File: src/rtl/pipe_hazard_ctrl_if.sv
// Hazard/sequencing bundle between the pipeline datapath and pipe_hazard_ctrl.
// master = datapath side (drives hazard info, consumes controls); slave = controller.
interface pipe_hazard_ctrl_if;
   logic [4:0]  id_rs1;
   logic [4:0]  id_rs2;
   logic        id_uses_rs1;
   logic        id_uses_rs2;
   logic [4:0]  ex_rd;
   logic        ex_memtoreg;
   logic        ex_reg_en;
   logic        ex_pcsrc;
   logic        mem_req;
   logic        mem_ready;
   logic        pc_en;
   logic        ifid_en;
   logic        idex_en;
   logic        exmem_en;
   logic        ifid_flush;
   logic        idex_bubble;
   logic        memwb_bubble;
   logic [1:0]  state;
   logic        mem_timeout;
   logic [31:0] stall_cnt;
   logic [31:0] flush_cnt;

   modport master (
      output id_rs1, id_rs2, id_uses_rs1, id_uses_rs2, ex_rd, ex_memtoreg,
             ex_reg_en, ex_pcsrc, mem_req, mem_ready,
      input  pc_en, ifid_en, idex_en, exmem_en, ifid_flush, idex_bubble,
             memwb_bubble, state, mem_timeout, stall_cnt, flush_cnt
   );

   modport slave (
      input  id_rs1, id_rs2, id_uses_rs1, id_uses_rs2, ex_rd, ex_memtoreg,
             ex_reg_en, ex_pcsrc, mem_req, mem_ready,
      output pc_en, ifid_en, idex_en, exmem_en, ifid_flush, idex_bubble,
             memwb_bubble, state, mem_timeout, stall_cnt, flush_cnt
   );
endinterface

File: src/rtl/pipe_hazard_ctrl.sv
// Five-stage pipe sequencer: load-use stall, EX branch flush, memory-wait freeze.
// Optional performance counters are built only when PIPE_PERF_EN is defined.
module pipe_hazard_ctrl #(
   parameter int unsigned LU_STALL_CYCLES = 1,
   parameter int unsigned MAX_WAIT        = 15
) (
   input logic              clock,
   input logic              reset_n,
   pipe_hazard_ctrl_if.slave bus
);
   localparam int unsigned STALL_W = 3;
   localparam int unsigned WAIT_W  = 8;
   localparam int unsigned CNT_W   = 32;

   typedef enum logic [1:0] {
      RUN      = 2'd0,
      LU_STALL = 2'd1,
      MEM_WAIT = 2'd2
   } state_t;

   state_t              state_q, state_d;
   logic [STALL_W-1:0]  stall_q, stall_d;
   logic [WAIT_W-1:0]   wait_q, wait_d;
   logic                timeout_q, timeout_d;

   logic lu_c, mem_wait_c;
   logic pc_en_c, ifid_en_c, idex_en_c, exmem_en_c;
   logic ifid_flush_c, idex_bubble_c, memwb_bubble_c;

   assign lu_c = bus.ex_memtoreg & bus.ex_reg_en & (bus.ex_rd != 5'd0) &
                 ((bus.id_uses_rs1 & (bus.id_rs1 == bus.ex_rd)) |
                  (bus.id_uses_rs2 & (bus.id_rs2 == bus.ex_rd)));
   assign mem_wait_c = bus.mem_req & ~bus.mem_ready;

   // State and counter registers
   always_ff @(posedge clock or negedge reset_n) begin
      if (!reset_n) begin
         state_q   <= RUN;
         stall_q   <= '0;
         wait_q    <= '0;
         timeout_q <= 1'b0;
      end else begin
         state_q   <= state_d;
         stall_q   <= stall_d;
         wait_q    <= wait_d;
         timeout_q <= timeout_d;
      end
   end

   // Next state and control outputs
   always_comb begin
      state_d        = state_q;
      stall_d        = stall_q;
      wait_d         = wait_q;
      timeout_d      = timeout_q;
      pc_en_c        = 1'b1;
      ifid_en_c      = 1'b1;
      idex_en_c      = 1'b1;
      exmem_en_c     = 1'b1;
      ifid_flush_c   = 1'b0;
      idex_bubble_c  = 1'b0;
      memwb_bubble_c = 1'b0;

      case (state_q)
         RUN: begin
            if (mem_wait_c) begin
               pc_en_c        = 1'b0;
               ifid_en_c      = 1'b0;
               idex_en_c      = 1'b0;
               exmem_en_c     = 1'b0;
               memwb_bubble_c = 1'b1;
               state_d        = MEM_WAIT;
               wait_d         = WAIT_W'(1);
               if (MAX_WAIT <= 1) timeout_d = 1'b1;
            end else if (bus.ex_pcsrc) begin
               ifid_flush_c  = 1'b1;
               idex_bubble_c = 1'b1;
            end else if (lu_c) begin
               pc_en_c       = 1'b0;
               ifid_en_c     = 1'b0;
               idex_bubble_c = 1'b1;
               if (LU_STALL_CYCLES > 1) begin
                  state_d = LU_STALL;
                  stall_d = STALL_W'(LU_STALL_CYCLES - 1);
               end
            end
         end
         LU_STALL: begin
            // A memory wait freezes the stall count without leaving the state
            if (mem_wait_c) begin
               pc_en_c        = 1'b0;
               ifid_en_c      = 1'b0;
               idex_en_c      = 1'b0;
               exmem_en_c     = 1'b0;
               memwb_bubble_c = 1'b1;
            end else begin
               pc_en_c       = 1'b0;
               ifid_en_c     = 1'b0;
               idex_bubble_c = 1'b1;
               stall_d       = stall_q - STALL_W'(1);
               if (stall_q <= STALL_W'(1)) state_d = RUN;
            end
         end
         MEM_WAIT: begin
            if (bus.mem_ready) begin
               state_d = RUN;
            end else begin
               pc_en_c        = 1'b0;
               ifid_en_c      = 1'b0;
               idex_en_c      = 1'b0;
               exmem_en_c     = 1'b0;
               memwb_bubble_c = 1'b1;
               if (wait_q != {WAIT_W{1'b1}}) wait_d = wait_q + WAIT_W'(1);
               if ((CNT_W'(wait_q) + CNT_W'(1)) >= MAX_WAIT) timeout_d = 1'b1;
            end
         end
         default: state_d = RUN;
      endcase

      // Hold the whole pipe empty while reset is asserted
      if (!reset_n) begin
         pc_en_c        = 1'b0;
         ifid_en_c      = 1'b0;
         idex_en_c      = 1'b0;
         exmem_en_c     = 1'b0;
         ifid_flush_c   = 1'b1;
         idex_bubble_c  = 1'b1;
         memwb_bubble_c = 1'b1;
      end
   end

   assign bus.pc_en        = pc_en_c;
   assign bus.ifid_en      = ifid_en_c;
   assign bus.idex_en      = idex_en_c;
   assign bus.exmem_en     = exmem_en_c;
   assign bus.ifid_flush   = ifid_flush_c;
   assign bus.idex_bubble  = idex_bubble_c;
   assign bus.memwb_bubble = memwb_bubble_c;
   assign bus.state        = state_q;
   assign bus.mem_timeout  = timeout_q;

`ifdef PIPE_PERF_EN
   logic [CNT_W-1:0] stall_cnt_q;
   logic [CNT_W-1:0] flush_cnt_q;

   // Free-running wrap-around event counters
   always_ff @(posedge clock or negedge reset_n) begin
      if (!reset_n) begin
         stall_cnt_q <= '0;
         flush_cnt_q <= '0;
      end else begin
         if (!pc_en_c)     stall_cnt_q <= stall_cnt_q + CNT_W'(1);
         if (ifid_flush_c) flush_cnt_q <= flush_cnt_q + CNT_W'(1);
      end
   end

   assign bus.stall_cnt = stall_cnt_q;
   assign bus.flush_cnt = flush_cnt_q;
`else
   assign bus.stall_cnt = '0;
   assign bus.flush_cnt = '0;
`endif
endmodule

File: src/flat_wrapper.sv
// flat-port wrapper written by rule: the top's interface ports become plain ports
module pipe_hazard_ctrl_flat 
#(
   parameter int unsigned LU_STALL_CYCLES = 1,
   parameter int unsigned MAX_WAIT        = 15
)
  (clock, reset_n, bus_id_rs1, bus_id_rs2, bus_id_uses_rs1, bus_id_uses_rs2, bus_ex_rd, bus_ex_memtoreg, bus_ex_reg_en, bus_ex_pcsrc, bus_mem_req, bus_mem_ready, bus_pc_en, bus_ifid_en, bus_idex_en, bus_exmem_en, bus_ifid_flush, bus_idex_bubble, bus_memwb_bubble, bus_state, bus_mem_timeout, bus_stall_cnt, bus_flush_cnt);
  pipe_hazard_ctrl_if bus_i ();
  input logic clock;
  input logic reset_n;
  input wire logic [$bits(bus_i.id_rs1)-1:0] bus_id_rs1;
  input wire logic [$bits(bus_i.id_rs2)-1:0] bus_id_rs2;
  input wire logic [$bits(bus_i.id_uses_rs1)-1:0] bus_id_uses_rs1;
  input wire logic [$bits(bus_i.id_uses_rs2)-1:0] bus_id_uses_rs2;
  input wire logic [$bits(bus_i.ex_rd)-1:0] bus_ex_rd;
  input wire logic [$bits(bus_i.ex_memtoreg)-1:0] bus_ex_memtoreg;
  input wire logic [$bits(bus_i.ex_reg_en)-1:0] bus_ex_reg_en;
  input wire logic [$bits(bus_i.ex_pcsrc)-1:0] bus_ex_pcsrc;
  input wire logic [$bits(bus_i.mem_req)-1:0] bus_mem_req;
  input wire logic [$bits(bus_i.mem_ready)-1:0] bus_mem_ready;
  output wire logic [$bits(bus_i.pc_en)-1:0] bus_pc_en;
  output wire logic [$bits(bus_i.ifid_en)-1:0] bus_ifid_en;
  output wire logic [$bits(bus_i.idex_en)-1:0] bus_idex_en;
  output wire logic [$bits(bus_i.exmem_en)-1:0] bus_exmem_en;
  output wire logic [$bits(bus_i.ifid_flush)-1:0] bus_ifid_flush;
  output wire logic [$bits(bus_i.idex_bubble)-1:0] bus_idex_bubble;
  output wire logic [$bits(bus_i.memwb_bubble)-1:0] bus_memwb_bubble;
  output wire logic [$bits(bus_i.state)-1:0] bus_state;
  output wire logic [$bits(bus_i.mem_timeout)-1:0] bus_mem_timeout;
  output wire logic [$bits(bus_i.stall_cnt)-1:0] bus_stall_cnt;
  output wire logic [$bits(bus_i.flush_cnt)-1:0] bus_flush_cnt;
  assign bus_i.id_rs1 = bus_id_rs1;
  assign bus_i.id_rs2 = bus_id_rs2;
  assign bus_i.id_uses_rs1 = bus_id_uses_rs1;
  assign bus_i.id_uses_rs2 = bus_id_uses_rs2;
  assign bus_i.ex_rd = bus_ex_rd;
  assign bus_i.ex_memtoreg = bus_ex_memtoreg;
  assign bus_i.ex_reg_en = bus_ex_reg_en;
  assign bus_i.ex_pcsrc = bus_ex_pcsrc;
  assign bus_i.mem_req = bus_mem_req;
  assign bus_i.mem_ready = bus_mem_ready;
  assign bus_pc_en = bus_i.pc_en;
  assign bus_ifid_en = bus_i.ifid_en;
  assign bus_idex_en = bus_i.idex_en;
  assign bus_exmem_en = bus_i.exmem_en;
  assign bus_ifid_flush = bus_i.ifid_flush;
  assign bus_idex_bubble = bus_i.idex_bubble;
  assign bus_memwb_bubble = bus_i.memwb_bubble;
  assign bus_state = bus_i.state;
  assign bus_mem_timeout = bus_i.mem_timeout;
  assign bus_stall_cnt = bus_i.stall_cnt;
  assign bus_flush_cnt = bus_i.flush_cnt;
  pipe_hazard_ctrl #(.LU_STALL_CYCLES(LU_STALL_CYCLES), .MAX_WAIT(MAX_WAIT)) u_core (.clock(clock), .reset_n(reset_n), .bus(bus_i));
endmodule
File: config.mk
export PLATFORM = asap7
export DESIGN_NAME = pipe_hazard_ctrl_flat
export DESIGN_NICKNAME = d
export VERILOG_FILES = /design/src/rtl/pipe_hazard_ctrl_if.sv /design/src/rtl/pipe_hazard_ctrl.sv /design/src/flat_wrapper.sv
export SDC_FILE = /design/constraint.sdc
export NUM_CORES = 1
export LEC_CHECK = 0
export ABC_AREA = 1
export BUFFER_PORTS_ARGS = -buffer_cell BUFx2_ASAP7_75t_R
export CORE_ASPECT_RATIO = 0.5
export CORE_MARGIN = 2.5
export CORE_UTILIZATION = 35
export CORNER = TC
export DETAILED_ROUTE_END_ITERATION = 16
export PLACE_DENSITY = 0.69
export SLEW_MARGIN = 5
export SYNTH_ARGS = -nofsm -noshare
export SYNTH_HDL_FRONTEND = slang
export SYNTH_SLANG_ARGS = --single-unit
File: constraint.sdc
# times in ps, capacitances in fF
create_clock -name clock -period 300 [get_ports clock]
set_input_delay 75 -clock clock [delete_from_list [all_inputs] [get_ports clock]]
set_output_delay 75 -clock clock [all_outputs]
set_load 1 [all_outputs]
Word-level counts from Yosys, hierarchy flattened
Cells that the tools add are included.
Widths: inputs -> output; s select.
{"block": "word_totals", "register_bits": 14, "input_bits": 24, "output_inout_bits": 74, "word_cells": 68}
{"block": "classes", "addsub": 3, "magnitude_cmp": 2, "eq_ne": 11, "mux": 31, "bitwise": 9, "reduce_logical": 8}
{"cell": "$ge 32x4->1 const B", "count": 1}
{"cell": "$mux 8", "count": 3}
{"cell": "$mux 1", "count": 18}
{"cell": "$pmux 8 s2", "count": 1}
{"cell": "$eq 5x5->1", "count": 2}
{"cell": "$add 8x1->9 const B", "count": 1}
{"cell": "$add 8x1->8 const B", "count": 1}
{"cell": "$mux 2", "count": 4}
{"cell": "$ne 8x8->1 const B", "count": 1}
{"cell": "$reduce_and 4->1", "count": 2}
{"cell": "$and 1x1->1", "count": 6}
{"cell": "$ne 2x1->1 const B", "count": 3}
{"cell": "$ne 2x2->1 const B", "count": 3}
{"cell": "$pmux 1 s2", "count": 3}
{"cell": "$pmux 2 s3", "count": 1}
{"cell": "$reduce_bool 5->1", "count": 1}
{"cell": "$le 3x1->1 const B", "count": 1}
{"cell": "$pmux 1 s3", "count": 1}
{"cell": "$reduce_and 3->1", "count": 1}
{"cell": "$sub 3x1->3 const B", "count": 1}
{"cell": "$eq 2x1->1 const B", "count": 1}
{"cell": "$eq 2x2->1 const B", "count": 1}
{"cell": "$logic_not 2->1", "count": 1}
{"cell": "$not 1->1", "count": 2}
{"cell": "4 further kinds", "count": 4}

Longest topological paths before layout
Gate-level depths: netlist (run 1).
{"block": "logic_depth", "word_depth": 9, "ltp_mapped": 8, "ltp_nobuf": 7}

Least setup slack after synthesis (run 1)
No wires, ideal clock.
{"block": "synth_path", "kind": "in2out", "start": "input port bus_ex_rd[2]", "end": "output port bus_pc_en", "arrival_ps": 229.2, "t_required_ps": 225.0, "path_slack_ps": -4.2, "stages": 8, "path_buffers": 2, "cell_sequence": "BUFx3 > XNOR2x2 > NAND3x1 > INVx1 > NAND2x1 > AOI21x1 > OAI21x1 > BUFx2"}
{"block": "synth_via", "elab_chain_len": 9, "word_cells_on_any_way": 13, "cone_classes": "2 x eq/ne; 5 x mux; 5 x bitwise; 1 x reduce/logical"}
{"item": "start, declared", "line_no": "flat_wrapper.sv:15", "text": "input wire logic [$bits(bus_i.ex_rd)-1:0] bus_ex_rd;"}
{"item": "$eq 5x5->1 (on tied branches)", "line_no": "pipe_hazard_ctrl.sv:31, pipe_hazard_ctrl.sv:32"}
{"item": "$and 1x1->1 (on tied branches)", "line_no": "pipe_hazard_ctrl.sv:31, pipe_hazard_ctrl.sv:32"}
{"item": "$or 1x1->1", "line_no": "pipe_hazard_ctrl.sv:31", "text": "((bus.id_uses_rs1 & (bus.id_rs1 == bus.ex_rd)) |"}
{"item": "$and 1x1->1 (*)", "line_no": "pipe_hazard_ctrl.sv:30", "text": "assign lu_c = bus.ex_memtoreg & bus.ex_reg_en & (bus.ex_rd != 5'd0) &"}
{"item": "$mux 1 (*) (3 in series)"}
{"item": "$pmux 1 s3 (*)"}
{"item": "$mux 1 (*)"}
{"item": "end, declared", "line_no": "flat_wrapper.sv:21", "text": "output wire logic [$bits(bus_i.pc_en)-1:0] bus_pc_en;"}
Mark *: on every way between the ends. The rest lies on a longest branch, timed or not.

Worst setup path after layout (run 1)
{"block": "layout_path", "start": "register u_core.state_q[1], in the netlist u_core.bus.state[1]", "end": "output port bus_idex_bubble"}
{"block": "layout_via", "elab_chain_len": 3, "word_cells_on_any_way": 4, "cone_classes": "1 x eq/ne; 2 x mux; 1 x reduce/logical"}
{"item": "start, declared", "line_no": "pipe_hazard_ctrl.sv:21", "text": "state_t state_q, state_d;"}
{"item": "start signal, assigned", "line_no": "pipe_hazard_ctrl.sv:43", "text": "state_q <= state_d;"}
{"item": "$eq 2x1->1 or $logic_not 2->1 (tied branches)", "line_no": "pipe_hazard_ctrl.sv:64", "text": "case (state_q)"}
{"item": "$pmux 1 s2 (*)", "line_no": "pipe_hazard_ctrl.sv:64"}
{"item": "$mux 1 (*)", "line_no": "pipe_hazard_ctrl.sv:121", "text": "if (!reset_n) begin"}
{"item": "end, declared", "line_no": "flat_wrapper.sv:26", "text": "output wire logic [$bits(bus_i.idex_bubble)-1:0] bus_idex_bubble;"}
Marked as above.

==> flow_results.org, run 1 <==
** Worst setup path
- At the worst endpoint, the required time is 225 ps.
- WP data arrival :: 232 ps
- STA classifies the critical path endpoint as an output port.
- The endpoint identified for the worst register-to-register timing path is u_core.wait_q[3].
- Worst setup path start :: u_core.bus.state[1]
- The worst register-to-register path begins at u_core.wait_q[0].
- Along the worst path, the maximum fanout reaches 3.
- Worst setup SP type :: register
- Setup slack on the worst reg-to-reg path comes out at 47 ps.
- Depth of the worst register-to-register path :: 6
- Critical path start-end classification :: reg -> out

** Logic synthesis
- Synth Register Bits :: 10
- Sequential-to-total area share from yosys stat :: 0.1812
- For this run, the number of Yosys warnings is 1.
- Number of distinct standard cells referenced by the synthesized netlist :: 27
- Synthesis handed over a netlist of 207 instances.
- Total standard cell area after synthesis :: 20.92 µm²
- A synthesized cell averages 0.1011 µm².

** Timing
- On the final layout, the worst clock skew is 1.863 ps.
- Derived from the worst setup path, the maximum achievable clock frequency is 3.258 GHz.
- Max-slew violation total from the final report :: 0
- Final Critical Period :: 307.0 ps
- Unrepaired setup endpoints after global routing :: true
- Headroom to the max-slew limit :: 0.7437
- Number of failing hold endpoints at the final stage :: 0
- Final Setup Violations :: 4
- Hold is met by 23.58 ps.
- Share of the clock period used by the worst path :: 1.023
- Setup slack on the critical path of the routed design comes to -6.975 ps.
- For the pin with the worst max-slew slack, the measured transition is 82.00 ps.
- Setup TNS :: -25.11 ps

** GRT
- Total routing usage reported by global routing :: 0.03682
- The total overflow left after global routing is 0.
- Global-route wire length before repair :: 771 µm
- Maximum number of pins on one net before global-route repair :: 9
- Number of global-route vias before repair :: 1480

** CTS
- In this run the deepest clock path goes through 2 buffers.
- The later pin in the worst-skew pair is clocked with a latency of 48 ps.
- In this run the number of H-tree levels came out at 1.
- In this run, CTS created clock tree buffers numbering 3.
- The root buffer cell chosen for the clock tree is BUFx4_ASAP7_75t_R.
- For this design, the sink count on the clock tree is 10.
- Clock-pin slew on the worst setup and hold paths :: 16 ps
- TritonCTS clock tree :: done
- For this design, the CTS-stage hold fixing added 0 buffers.

** Floorplan
- Total Die Area :: 166.8 µm²
- Core area :: 55.68 µm²
- Initial cell density of the core :: 0.3757
- Row generation in the floorplan step produced 19 rows.
- Number of primary I/O pins :: 98
- Height of the die :: 10.47 µm
- Overall die width :: 15.93 µm

** Pwr
- Of the total power, the clock network draws 0.341.
- Combinational fraction of design power :: 0.419
- Of the total power, registers draw 0.240.
- Overall power consumption after layout is estimated at 126.6 µW.
- For this design the static power due to leakage is 0.01479 µW.
- Power density of the placed cells :: 5313 mW/mm²
- Worst supply voltage drop on vdd :: 1.940 mV
- NetSw :: 49.04 µW
- Internal power comes to 77.53 µW.
- Sw Ratio :: 0.3874

** Placed design
- The count of buffers added on input and output ports is 32.
- The wire-length estimate of the detail-placed layout is 500.4 µm.
- DP Area :: 22.99 µm²
- Global placement routability congestion :: 0.5291

** Run status
- The final reports fail on negative setup slack.
- Outcome :: finished with violations

** Layout
- After filler insertion, the fill cell instance count of the layout stands at 314.
- In the final layout, the share of cells above drive strength 1 is 0.2549.
- 0 antenna diodes ended up in the layout.
- Final Instance Area :: 23.82 µm²
- The library cell used most frequently in the layout, excluding fill and tap cells, is TIELOx1_ASAP7_75t_R.
- Final #Nets :: 280
- Most used cells in the layout excluding fill and tap cells :: TIELOx1_ASAP7_75t_R, NAND2x1_ASAP7_75t_R, INVx1_ASAP7_75t_R, BUFx2_ASAP7_75t_R, BUFx3_ASAP7_75t_R
- Relative to the synthesized area, the layout overhead comes to 13.87%.

** Detailed routing
- For this block, the via count after detailed routing is 1426.
- After detailed routing, the average wire length per cell comes to 1.805 µm.
- Number of iterations in the first detailed-routing pass :: 2
- First DRT Iteration DRCs :: 23
- Remaining DRCs :: 0
- In the routed layout, each cell is associated on average with a via count of 4.867.
- After detailed routing, the total wire length is 529 µm.
- In this run the remaining antenna-violating nets after routing total 0.

** Flow run
- Number of max-cap violations :: 0

** Hold path
- The min-delay analysis places its worst path in the category in -> async.
power by group through the flow:
stage / registers (µW) / clock network, µW / logic [µW]
4_1_cts: 30.4 / 43.8 / 51.2
5_1_grt: 30.5 / 45.3 / 56.8
3_5_place_dp: 31.3 / 0 / 49.5
2_1_floorplan: 30.7 / 0 / 49.9
3_3_place_gp: 31.2 / 0 / 49.0
6_report: 30.4 / 43.2 / 53.0
logic make-up after synthesis:
kind of cell / after synthesis / synth area share
other cells: 2 / 0.004181
buf+inv: 100 / 0.3080
flops: 10 / 0.1812
xor+xnor: 7 / 0.05366
compound gates: 20 / 0.1073
simple gates: 68 / 0.3456
critical path: stages, from the launching register on:
cell                     delay [ps]
DFFASRHQNx1_ASAP7_75t_R          64
BUFx3_ASAP7_75t_R                25
INVx2_ASAP7_75t_R                 7
AO21x2_ASAP7_75t_R               30
OA21x2_ASAP7_75t_R               28
OAI21x1_ASAP7_75t_R               9
BUFx3_ASAP7_75t_R                19
timing repair:
action,in CTS,in global routing
setup endpoints to repair,3,4
pin swaps,1,2
setup buffers,2,1
gates resized for setup,4,2
layer usage:
layer	up-vias	wire length, µm	global-route usage
M1	578	-	-
M2	691	153	0.05216
M3	112	214	0.06697
M4	45	114	0.04445
M5	0	47	0.02083
M6	0	0	0
M7	-	0	0
state kept, by name, indices dropped and copies added, names as in the netlist:
register,flops
u_core.wait_q,8
u_core.bus.mem_timeout,1
u_core.bus.state,1
Yosys cell counts:
library cell,n,share of area
INVx1_ASAP7_75t_R,29,0.061
XOR2x2_ASAP7_75t_R,1,0.0077
AND3x1_ASAP7_75t_R,8,0.033
DFFASRHQNx1_ASAP7_75t_R,10,0.18
TIEHIx1_ASAP7_75t_R,1,0.0021
AO21x1_ASAP7_75t_R,5,0.021
OA21x2_ASAP7_75t_R,1,0.0049
TIELOx1_ASAP7_75t_R,1,0.0021
NOR3x2_ASAP7_75t_R,1,0.014
AOI21x1_ASAP7_75t_R,4,0.022
AO21x2_ASAP7_75t_R,1,0.0049
NOR2x2_ASAP7_75t_R,3,0.021
BUFx2_ASAP7_75t_R,67,0.23
OR3x1_ASAP7_75t_R,1,0.0042
OAI22x1_ASAP7_75t_R,2,0.014
NAND2x2_ASAP7_75t_R,1,0.0070
NOR2x1_ASAP7_75t_R,10,0.042
NAND3x2_ASAP7_75t_R,2,0.028
AND2x2_ASAP7_75t_R,1,0.0042
NOR3x1_ASAP7_75t_R,1,0.0077
NAND3x1_ASAP7_75t_R,5,0.038
NAND2x1_ASAP7_75t_R,35,0.15
OAI21x1_ASAP7_75t_R,6,0.033
XNOR2x2_ASAP7_75t_R,6,0.046
BUFx3_ASAP7_75t_R,2,0.0084
INVx2_ASAP7_75t_R,2,0.0056
AOI22x1_ASAP7_75t_R,1,0.0070
layout make-up:
class	instances	area (µm²)	share of cell area
inverter	31	1.400	0.05875
tie	75	3.281	0.1377
clock buffer	4	0.4811	0.02020
timing repair buffer	40	3.149	0.1322
tap	38	1.108	0.04651
sequential	10	3.791	0.1591
multi-input combinational	95	10.61	0.4455
how the worst max path moves through the flow:
stage                                  to  slack (ps)  depth (start not counted)
final                     bus_idex_bubble          -7                          6
after detailed placement      bus_ifid_en          -6                          9
after floorplan                 bus_pc_en         0.2                          8
after CTS                     bus_ifid_en          -9                          7
after global routing            bus_pc_en         -14                          7
after global placement          bus_pc_en          -4                          9
stage by stage:
stage	util	std cells	setup WS, ps
3_5_place_dp	0.4129	286	-5.569
2_1_floorplan	-	280	0.1955
5_1_grt	0.4279	293	-13.87
3_3_place_gp	0.4129	286	-3.999
6_report	0.4279	293	-6.975
4_1_cts	0.4258	292	-8.803
Power figures use the tool's default switching activity.
==> run 2, diff against run 1 <==
--- a/config.mk
+++ b/config.mk
@@ -7,12 +7,16 @@
 export LEC_CHECK = 0
 export ABC_AREA = 1
 export BUFFER_PORTS_ARGS = -buffer_cell BUFx2_ASAP7_75t_R
+export CELL_PAD_IN_SITES_DETAIL_PLACEMENT = 1
+export CELL_PAD_IN_SITES_GLOBAL_PLACEMENT = 1
 export CORE_ASPECT_RATIO = 0.5
 export CORE_MARGIN = 2.5
-export CORE_UTILIZATION = 35
+export CORE_UTILIZATION = 29
 export CORNER = TC
+export CTS_CLUSTER_DIAMETER = 5
 export DETAILED_ROUTE_END_ITERATION = 16
-export PLACE_DENSITY = 0.69
+export GPL_TIMING_DRIVEN = 0
+export PLACE_DENSITY_LB_ADDON = 0.1
 export SLEW_MARGIN = 5
 export SYNTH_ARGS = -nofsm -noshare
 export SYNTH_HDL_FRONTEND = slang
==> run 2 against run 1 <==
The flow still finishes with violations (negative setup slack). Flip-flop and latch count did not move. Non-clock buffer count rose by 65. Critical path depth rose by 1. Cell count rose by 24%. Global-route usage rose by 0.29 points. Combinational power rose by 31%. First-iteration DRC count fell by 39%. Sequential share of layout area fell by 2.8 points. Register-to-register slack got worse by 3 ps.
==> flow_results.org, run 2 (synthesis gave the netlist of run 1 again) <==
** Detailed routing
- The final antenna-violating net count was 0 (unchanged).
- First DRT Iteration DRCs :: 14 (-39%)
- Routed length per instance :: 1.682 µm (-6.8%)
- The total wire length after detailed routing came to 609 µm (+15%).
- The iteration count of the initial detailed-routing pass was 2 (unchanged).
- The number of design rule violations left after detail routing is 0 (unchanged).
- The total vias in the final route came to 1599 (+12%).
- Post-detailed-route via-to-cell ratio :: 4.417 (-9.2%)

** Floorplan
- The die outline area was 187.2 µm² (+12%).
- Number of primary I/O pins :: 98 (unchanged)
- Number of rows in the core area :: 21 (+2)
- Core area :: 67.67 µm² (+22%)
- Height of the die :: 11.01 µm (+5.1%)
- The starting density of the core is 0.3092 (-0.06655).
- Overall die width :: 17.01 µm (+6.8%)

** Timing
- The hold violation count in the final report is 0 (unchanged).
- The setup clock skew after layout was 1.751 ps (-0.1127 ps).
- Share of the clock period used by the worst path :: 1.075 (+0.05169)
- The peak clock frequency supported by timing was 3.101 GHz (-4.8%).
- The number of max-slew violations in the final report came to 0 (unchanged).
- Unrepaired setup endpoints after global routing :: true
- The worst max-slew margin expressed relative to the limit is 0.7410 (-0.002735).
- The number of setup violations in the final report is 5 (+1).
- Min setup slack post-route :: -22.48 ps (-15.51 ps)
- The slew at the pin closest to its max-slew limit was 82.88 ps (+0.8751 ps).
- The final critical path time including I/O delays and setup came to 322.5 ps (+15.51 ps).

** CTS
- Insertion delay to the later sink of the worst-skew pair :: 48 ps (about the same)
- Deepest level of the CTS H-tree :: 1 (unchanged)
- The hold buffer count at CTS is 0 (unchanged).
- Maximum buffer depth of the clock tree :: 2 (unchanged)
- TritonCTS built the clock tree.
- In this run the clock root is driven by a BUFx4_ASAP7_75t_R.
- Total number of clock tree sinks :: 10 (unchanged)
- The number of clock buffers inserted by TritonCTS is 3 (unchanged).
- Clock-pin slew on the worst setup and hold paths :: 17 ps (about the same)

** Worst setup path
- The highest net fanout along the worst path came to 4 (+1).
- Worst setup SP type :: register
- WP data arrival :: 247 ps (+15 ps)
- The worst setup path is captured at an output port.
- The endpoint required time on the critical path was 225 ps (about the same).
- The worst setup path is of the reg -> out kind.

** Pwr
- The relative contribution of the clock network to total power came to 0.307 (-0.034).
- The internal power summed over all cells is 89.83 µW (+16%).
- The switching component of the power came to 53.93 µW (+10%).
- Worst supply voltage drop on vdd :: 1.525 mV (-21%)
- The sequential share of power was 0.212 (-0.028).
- The leakage dissipation came to 0.02375 µW (+61%).
- Combinational fraction of design power :: 0.482 (+0.063)
- The switching part of the total power was 0.3751 (-0.01232).
- Power density of the placed cells :: 4990 mW/mm² (-6.1%)

** Layout
- Largest register FFs :: 8 (unchanged)
- Register with the most flip-flops :: u_core.wait_q
- Most common cell after layout, fill and taps aside :: BUFx2_ASAP7_75t_R
- The number of antenna repair diodes is 0 (unchanged).
- In the layout the commonest cells are BUFx2_ASAP7_75t_R, TIELOx1_ASAP7_75t_R, NAND2x1_ASAP7_75t_R.
- From synthesis to final layout, the design area changed by 37.70%.
- The fraction of layout cells with a size suffix above 1 is 0.4031 (+0.1482).
- Final std cells w/o fill :: 362 (+24%)
- Final #Nets :: 345 (+23%)
- Final Instance Area :: 28.81 µm² (+21%)

** GRT
- Global-route wire length before repair :: 922 µm (+20%)
- Maximum number of pins on one net before global-route repair :: 14 (+5)
- The number of global-route vias before repair came to 1699 (+15%).
- Total overflow reported by the global router :: 0 (unchanged)
- The global router's overall resource usage is 0.03972 (+0.002904).

** Placed design
- The number of I/O port buffers came to 31 (-3.1%).
- The half-perimeter wire length of the detailed placement result was 575.3 µm (+15%).
- The instance area at placement is 27.60 µm² (+20%).
- The cell count after placement came to 353 (+23%).
- Global placement routability congestion :: 0.5076 (-4.1%)

** Run status
- The final reports fail on negative setup slack.
- Outcome :: finished with violations

** Hold path
- The min-delay analysis places its worst path in the category in -> async.

** Flow run
- The number of max-cap violations came to 0 (unchanged).
[run 2: cell count changes in the layout (fill, tap and decap cells not counted), sizes merged]
cell	before	now
BUF	44	109
[run 2: final timing paths]
path                                             start                     end  slack [ps]  cells past startpoint
max in group asynchronous                      reset_n        u_core.wait_q[2]         254                      1
worst max-delay path               u_core.bus.state[1]               bus_pc_en         -22                      7
min in group clock              u_core.bus.mem_timeout  u_core.bus.mem_timeout          55                      1
worst min register to register  u_core.bus.mem_timeout  u_core.bus.mem_timeout          55                      1
worst min-delay path                           reset_n        u_core.wait_q[5]          29                      1
worst max register to register        u_core.wait_q[0]        u_core.wait_q[2]          44                      6
[run 2: power groups by stage]
stage	Combinational, µW	Sequential, µW	Clock (µW)
floorplan	49.9	30.7	0
global placement	62.9	30.9	0
detailed placement	63.4	31.0	0
CTS	67.6	30.4	44.6
global route	74.7	30.5	45.5
finish	69.3	30.4	44.1
[run 2: layout make-up]
type | instances | area [µm²]
flip-flops and latches | 10 | 3.791
tie cells | 75 | 3.281
inverters | 31 | 1.429
fillers | 546 | 38.86
repair buffers | 36 | 2.858
multi-input cells | 95 | 10.60
well taps | 42 | 1.225
plain buffers | 69 | 5.147
clock buffers | 4 | 0.4811
[run 2: critical path, stage by stage (launching register included)]
cell and delay, ps:
DFFASRHQNx1_ASAP7_75t_R 61, BUFx6f_ASAP7_75t_R 24, AO21x2_ASAP7_75t_R 26, NAND2x1_ASAP7_75t_R 14
AO21x1_ASAP7_75t_R 23, OAI21x1_ASAP7_75t_R 14, BUFx3_ASAP7_75t_R 20, BUFx6f_ASAP7_75t_R 16
[run 2: metal layers]
| layer | up-vias | track usage | wire [µm] |
|---|---|---|---|
| M1 | 707 | - | - |
| M2 | 740 | 0.05936 | 167 |
| M3 | 115 | 0.06216 | 215 |
| M4 | 37 | 0.05958 | 176 |
| M5 | 0 | 0.02069 | 50 |
| M6 | 0 | 0 | 0 |
| M7 | - | 0 | 0 |
[run 2: repair_timing]
item,CTS,global route
resized for setup,10,1
cloned,0,0
hold endpoints to repair,0,0
setup buffers,5,0
pin swaps,2,2
setup endpoints to repair,6,6
[run 2: stage by stage]
stage	setup WS (ps)	utilization	total power, µW	hold slack, ps	setup TNS [ps]
6_report	-22.48	0.4258	143.8	28.64	-48.82
5_1_grt	-31.68	0.4258	150.7	30.14	-99.82
4_1_cts	-24.92	0.4256	142.6	28.95	-63.92
3_5_place_dp	-26.09	0.4079	94.41	55.89	-36.30
3_3_place_gp	-24.54	0.4079	93.73	55.81	-33.14
2_1_floorplan	0.1955	-	80.62	53.66	0
==> run 3, diff against run 2 <==
--- a/config.mk
+++ b/config.mk
@@ -17,6 +17,7 @@
 export DETAILED_ROUTE_END_ITERATION = 16
 export GPL_TIMING_DRIVEN = 0
 export PLACE_DENSITY_LB_ADDON = 0.1
+export SETUP_SLACK_MARGIN = 20.0
 export SLEW_MARGIN = 5
 export SYNTH_ARGS = -nofsm -noshare
 export SYNTH_HDL_FRONTEND = slang
==> run 3 against run 2 <==
The flow still finishes with violations (negative setup slack). Fmax grew 0.23%. Worst setup slack gained 0.75 ps. Core utilization grew 0.82 points. Power grew 1.6%. Critical endpoint unchanged. Largest cell class unchanged. First-iteration DRC count grew 93%. Register-to-register slack gained 2 ps. Combinational power grew 3.8%. Sequential power is essentially flat. Via count grew 3.0%.
==> flow_results.org, run 3 (synthesis gave the netlist of run 1 again) <==
** Run status
- The run finished, with violations left.
- Violations in the final reports :: negative setup slack

** Timing
- Headroom to the max-slew limit :: 0.7442 (+0.003246)
- The hold violation count in the final report is 0 (unchanged).
- Final-layout worst hold slack :: 28.42 ps (-0.2257 ps)
- The final critical path time including I/O delays and setup was 321.7 ps (-0.7518 ps).
- Setup TNS :: -65.24 ps (-16.42 ps)
- Unrepaired setup endpoints after global routing :: true
- Peak Freq :: 3.108 GHz (+0.23%)
- Final Setup Violations :: 6 (+1)
- Max-slew violation total from the final report :: 0 (unchanged)
- The share of the clock period used by the worst path was 1.072 (-0.002506).
- The worst-case setup margin in the final layout was -21.73 ps (+0.7518 ps).
- The slew at the pin closest to its max-slew limit was 81.84 ps (-1.039 ps).
- The setup clock skew after layout came to 1.921 ps (+0.1699 ps).

** Worst setup path
- Top cell family by delay on the critical path :: compound AO/OA/AOI/OAI gates
- WP data arrival :: 247 ps (about the same)
- The number of buffer and inverter instances along the worst setup path came to 3 (unchanged).
- Worst-path maximum fanout :: 4 (unchanged)
- The endpoint required time on the critical path came to 225 ps (about the same).
- STA classifies the critical path startpoint as a register.
- The number of cells on the worst reg-to-reg path was 6 (unchanged).
- CP Cell Sequence :: BUFx6f > AO21x2 > NAND2x1 > AO21x1 > OAI21x1 > BUFx3 > BUFx6f
- Delay of the slowest cell on the worst path :: 61 ps (about the same)
- The largest individual stage delay along the critical path comes from the cell DFFASRHQNx1_ASAP7_75t_R.
- Setup slack, reg-to-reg :: 46 ps (+2 ps)
- The critical path is of the reg -> out type.
- The number of cells on the critical path is 7 (unchanged).
- Crit-path most repeated cell :: BUFx6f_ASAP7_75t_R
- The worst setup path is captured at an output port.

** Layout
- The library cells used most frequently in the layout, excluding fill and tap cells, are BUFx2_ASAP7_75t_R, TIELOx1_ASAP7_75t_R, NAND2x1_ASAP7_75t_R.
- The fraction of layout cells with a size suffix above 1 came to 0.4161 (+0.01302).
- Leaving out fill and tap cells, the most frequent cell in the layout is BUFx2_ASAP7_75t_R.
- The count of placed standard cells in the final layout, fillers left out was 364 (+0.55%).
- The number of antenna repair diodes was 0 (unchanged).
- The total area of multi-input combinational cells is 10.66 µm² (+0.55%).
- Final #Nets :: 347 (+0.58%)
- The number of flip-flops under the largest register name is 8 (unchanged).
- The filler cell count in the final layout came to 538 (-1.5%).
- Relative to the synthesized area, the layout overhead comes to 40.35%.
- Register cell area after layout :: 3.791 µm² (unchanged)
- Counting flops per register, the top entry is u_core.wait_q.

** CTS
- The deepest level of the CTS H-tree came to 1 (unchanged).
- The number of clock buffers inserted by TritonCTS came to 3 (unchanged).
- The maximum buffer depth of the clock tree was 2 (unchanged).
- The hold buffer count at CTS is 0 (unchanged).
- Clock-pin slew on the worst setup and hold paths :: 17 ps (about the same)
- CTS root buffer :: BUFx4_ASAP7_75t_R
- TritonCTS clock tree :: done
- The clock latency of the later-clocked register in the worst-skew pair was 48 ps (about the same).
- Total number of clock tree sinks :: 10 (unchanged)

** Detailed routing
- The final routed wire length divided by cell count is 1.679 µm (-0.22%).
- Post-detailed-route via-to-cell ratio :: 4.525 (+2.4%)
- Number of iterations in the first detailed-routing pass :: 2 (unchanged)
- Antenna-violating nets left :: 0 (unchanged)
- The DRC marker count from the first detailed-route iteration is 27 (+13).
- The total vias in the final route is 1647 (+3.0%).
- The number of design rule violations left after detail routing is 0 (unchanged).
- The total wire length after detailed routing came to 611 µm (+0.33%).

** Floorplan
- Total Die Area :: 187.2 µm² (unchanged)
- The starting density of the core was 0.3092 (unchanged).
- Number of rows in the core area :: 21 (unchanged)
- Overall die width :: 17.01 µm (unchanged)
- The die outline height came to 11.01 µm (unchanged).
- Number of primary I/O pins :: 98 (unchanged)
- Core area :: 67.67 µm² (unchanged)

** Flow run
- The number of max-cap violations was 0 (unchanged).

** Placed design
- Global placement routability congestion :: 0.4842 (-4.6%)
- Worst slack after detailed placement :: -29.43 ps (-3.334 ps)
- The half-perimeter wire length of the detailed placement result is 563.1 µm (-2.1%).
- The cell count after placement is 353 (unchanged).
- Total of buffers placed on input and output ports :: 31 (unchanged)

** GRT
- Number of global-route vias before repair :: 1788 (+5.2%)
- The global router's overall resource usage came to 0.03933 (-0.0003966).
- Maximum number of pins on one net before global-route repair :: 14 (unchanged)
- The overflow left after global routing is 0 (unchanged).
- The wire length of the first global-routing pass is 924 µm (+0.22%).

** Pwr
- Total power :: 146.1 µW (+1.6%)
- The leakage dissipation came to 0.02463 µW (+3.7%).
- The power density normalized to cell area came to 4974 mW/mm² (-0.32%).
- The largest voltage drop on the vdd net came to 1.770 mV (+16%).

** Hold path
- Worst min path class :: in -> async
-- run 3: layout make-up --
class | instances | area share
buffer | 69 | 0.1812
clock buffer | 4 | 0.01639
inverter | 31 | 0.04916
multi-input combinational | 95 | 0.3630
sequential | 10 | 0.1291
tap | 42 | 0.04171
tie | 75 | 0.1117
timing repair buffer | 38 | 0.1077
-- run 3: repair_timing --
action	CTS	global route
pin swaps	5	3
hold endpoints to repair	0	0
gates resized for setup	14	1
setup buffers	5	2
endpoints found under the setup margin	7	7
-- run 3: path summary, 6_finish.rpt --
path,start,end
setup reg to reg,u_core.wait_q[0],u_core.wait_q[2]
max in group asynchronous,reset_n,u_core.wait_q[2]
setup / recovery,u_core.bus.state[1],bus_pc_en
hold reg to reg,u_core.bus.mem_timeout,u_core.bus.mem_timeout
hold / removal,reset_n,u_core.wait_q[6]
min in group clock,u_core.bus.mem_timeout,u_core.bus.mem_timeout
-- run 3: per-layer routing --
metal | up-vias | wire length [µm] | track usage
M4 | 48 | 145 | 0.04585
M3 | 120 | 243 | 0.06894
M2 | 768 | 156 | 0.05702
M6 | 0 | 0 | 0
M1 | 711 | - | -
M5 | 0 | 65 | 0.02613
M7 | - | 0 | 0
-- run 3: worst register-to-register path: stages (launching register included) --
cell                     delay [ps]
DFFASRHQNx1_ASAP7_75t_R          76
NOR2x2_ASAP7_75t_R               33
NAND3x2_ASAP7_75t_R              28
NOR3x2_ASAP7_75t_R               19
AOI21x1_ASAP7_75t_R              46
NAND2x1_ASAP7_75t_R              20
NAND2x1_ASAP7_75t_R              17
-- run 3: report_power, final --
part	switching [µW]	internal (µW)
Combinational	36.8	35.1
Clock	14.9	29.0
Sequential	2.47	27.8
-- run 3: stage by stage --
| stage | area, µm² | util |
|---|---|---|
| after CTS | 29.13 | 0.4305 |
| after floorplan | 24.30 | - |
| final | 29.36 | 0.4340 |
| after global placement | 27.79 | 0.4107 |
| after global routing | 29.36 | 0.4340 |
| after detailed placement | 27.79 | 0.4107 |
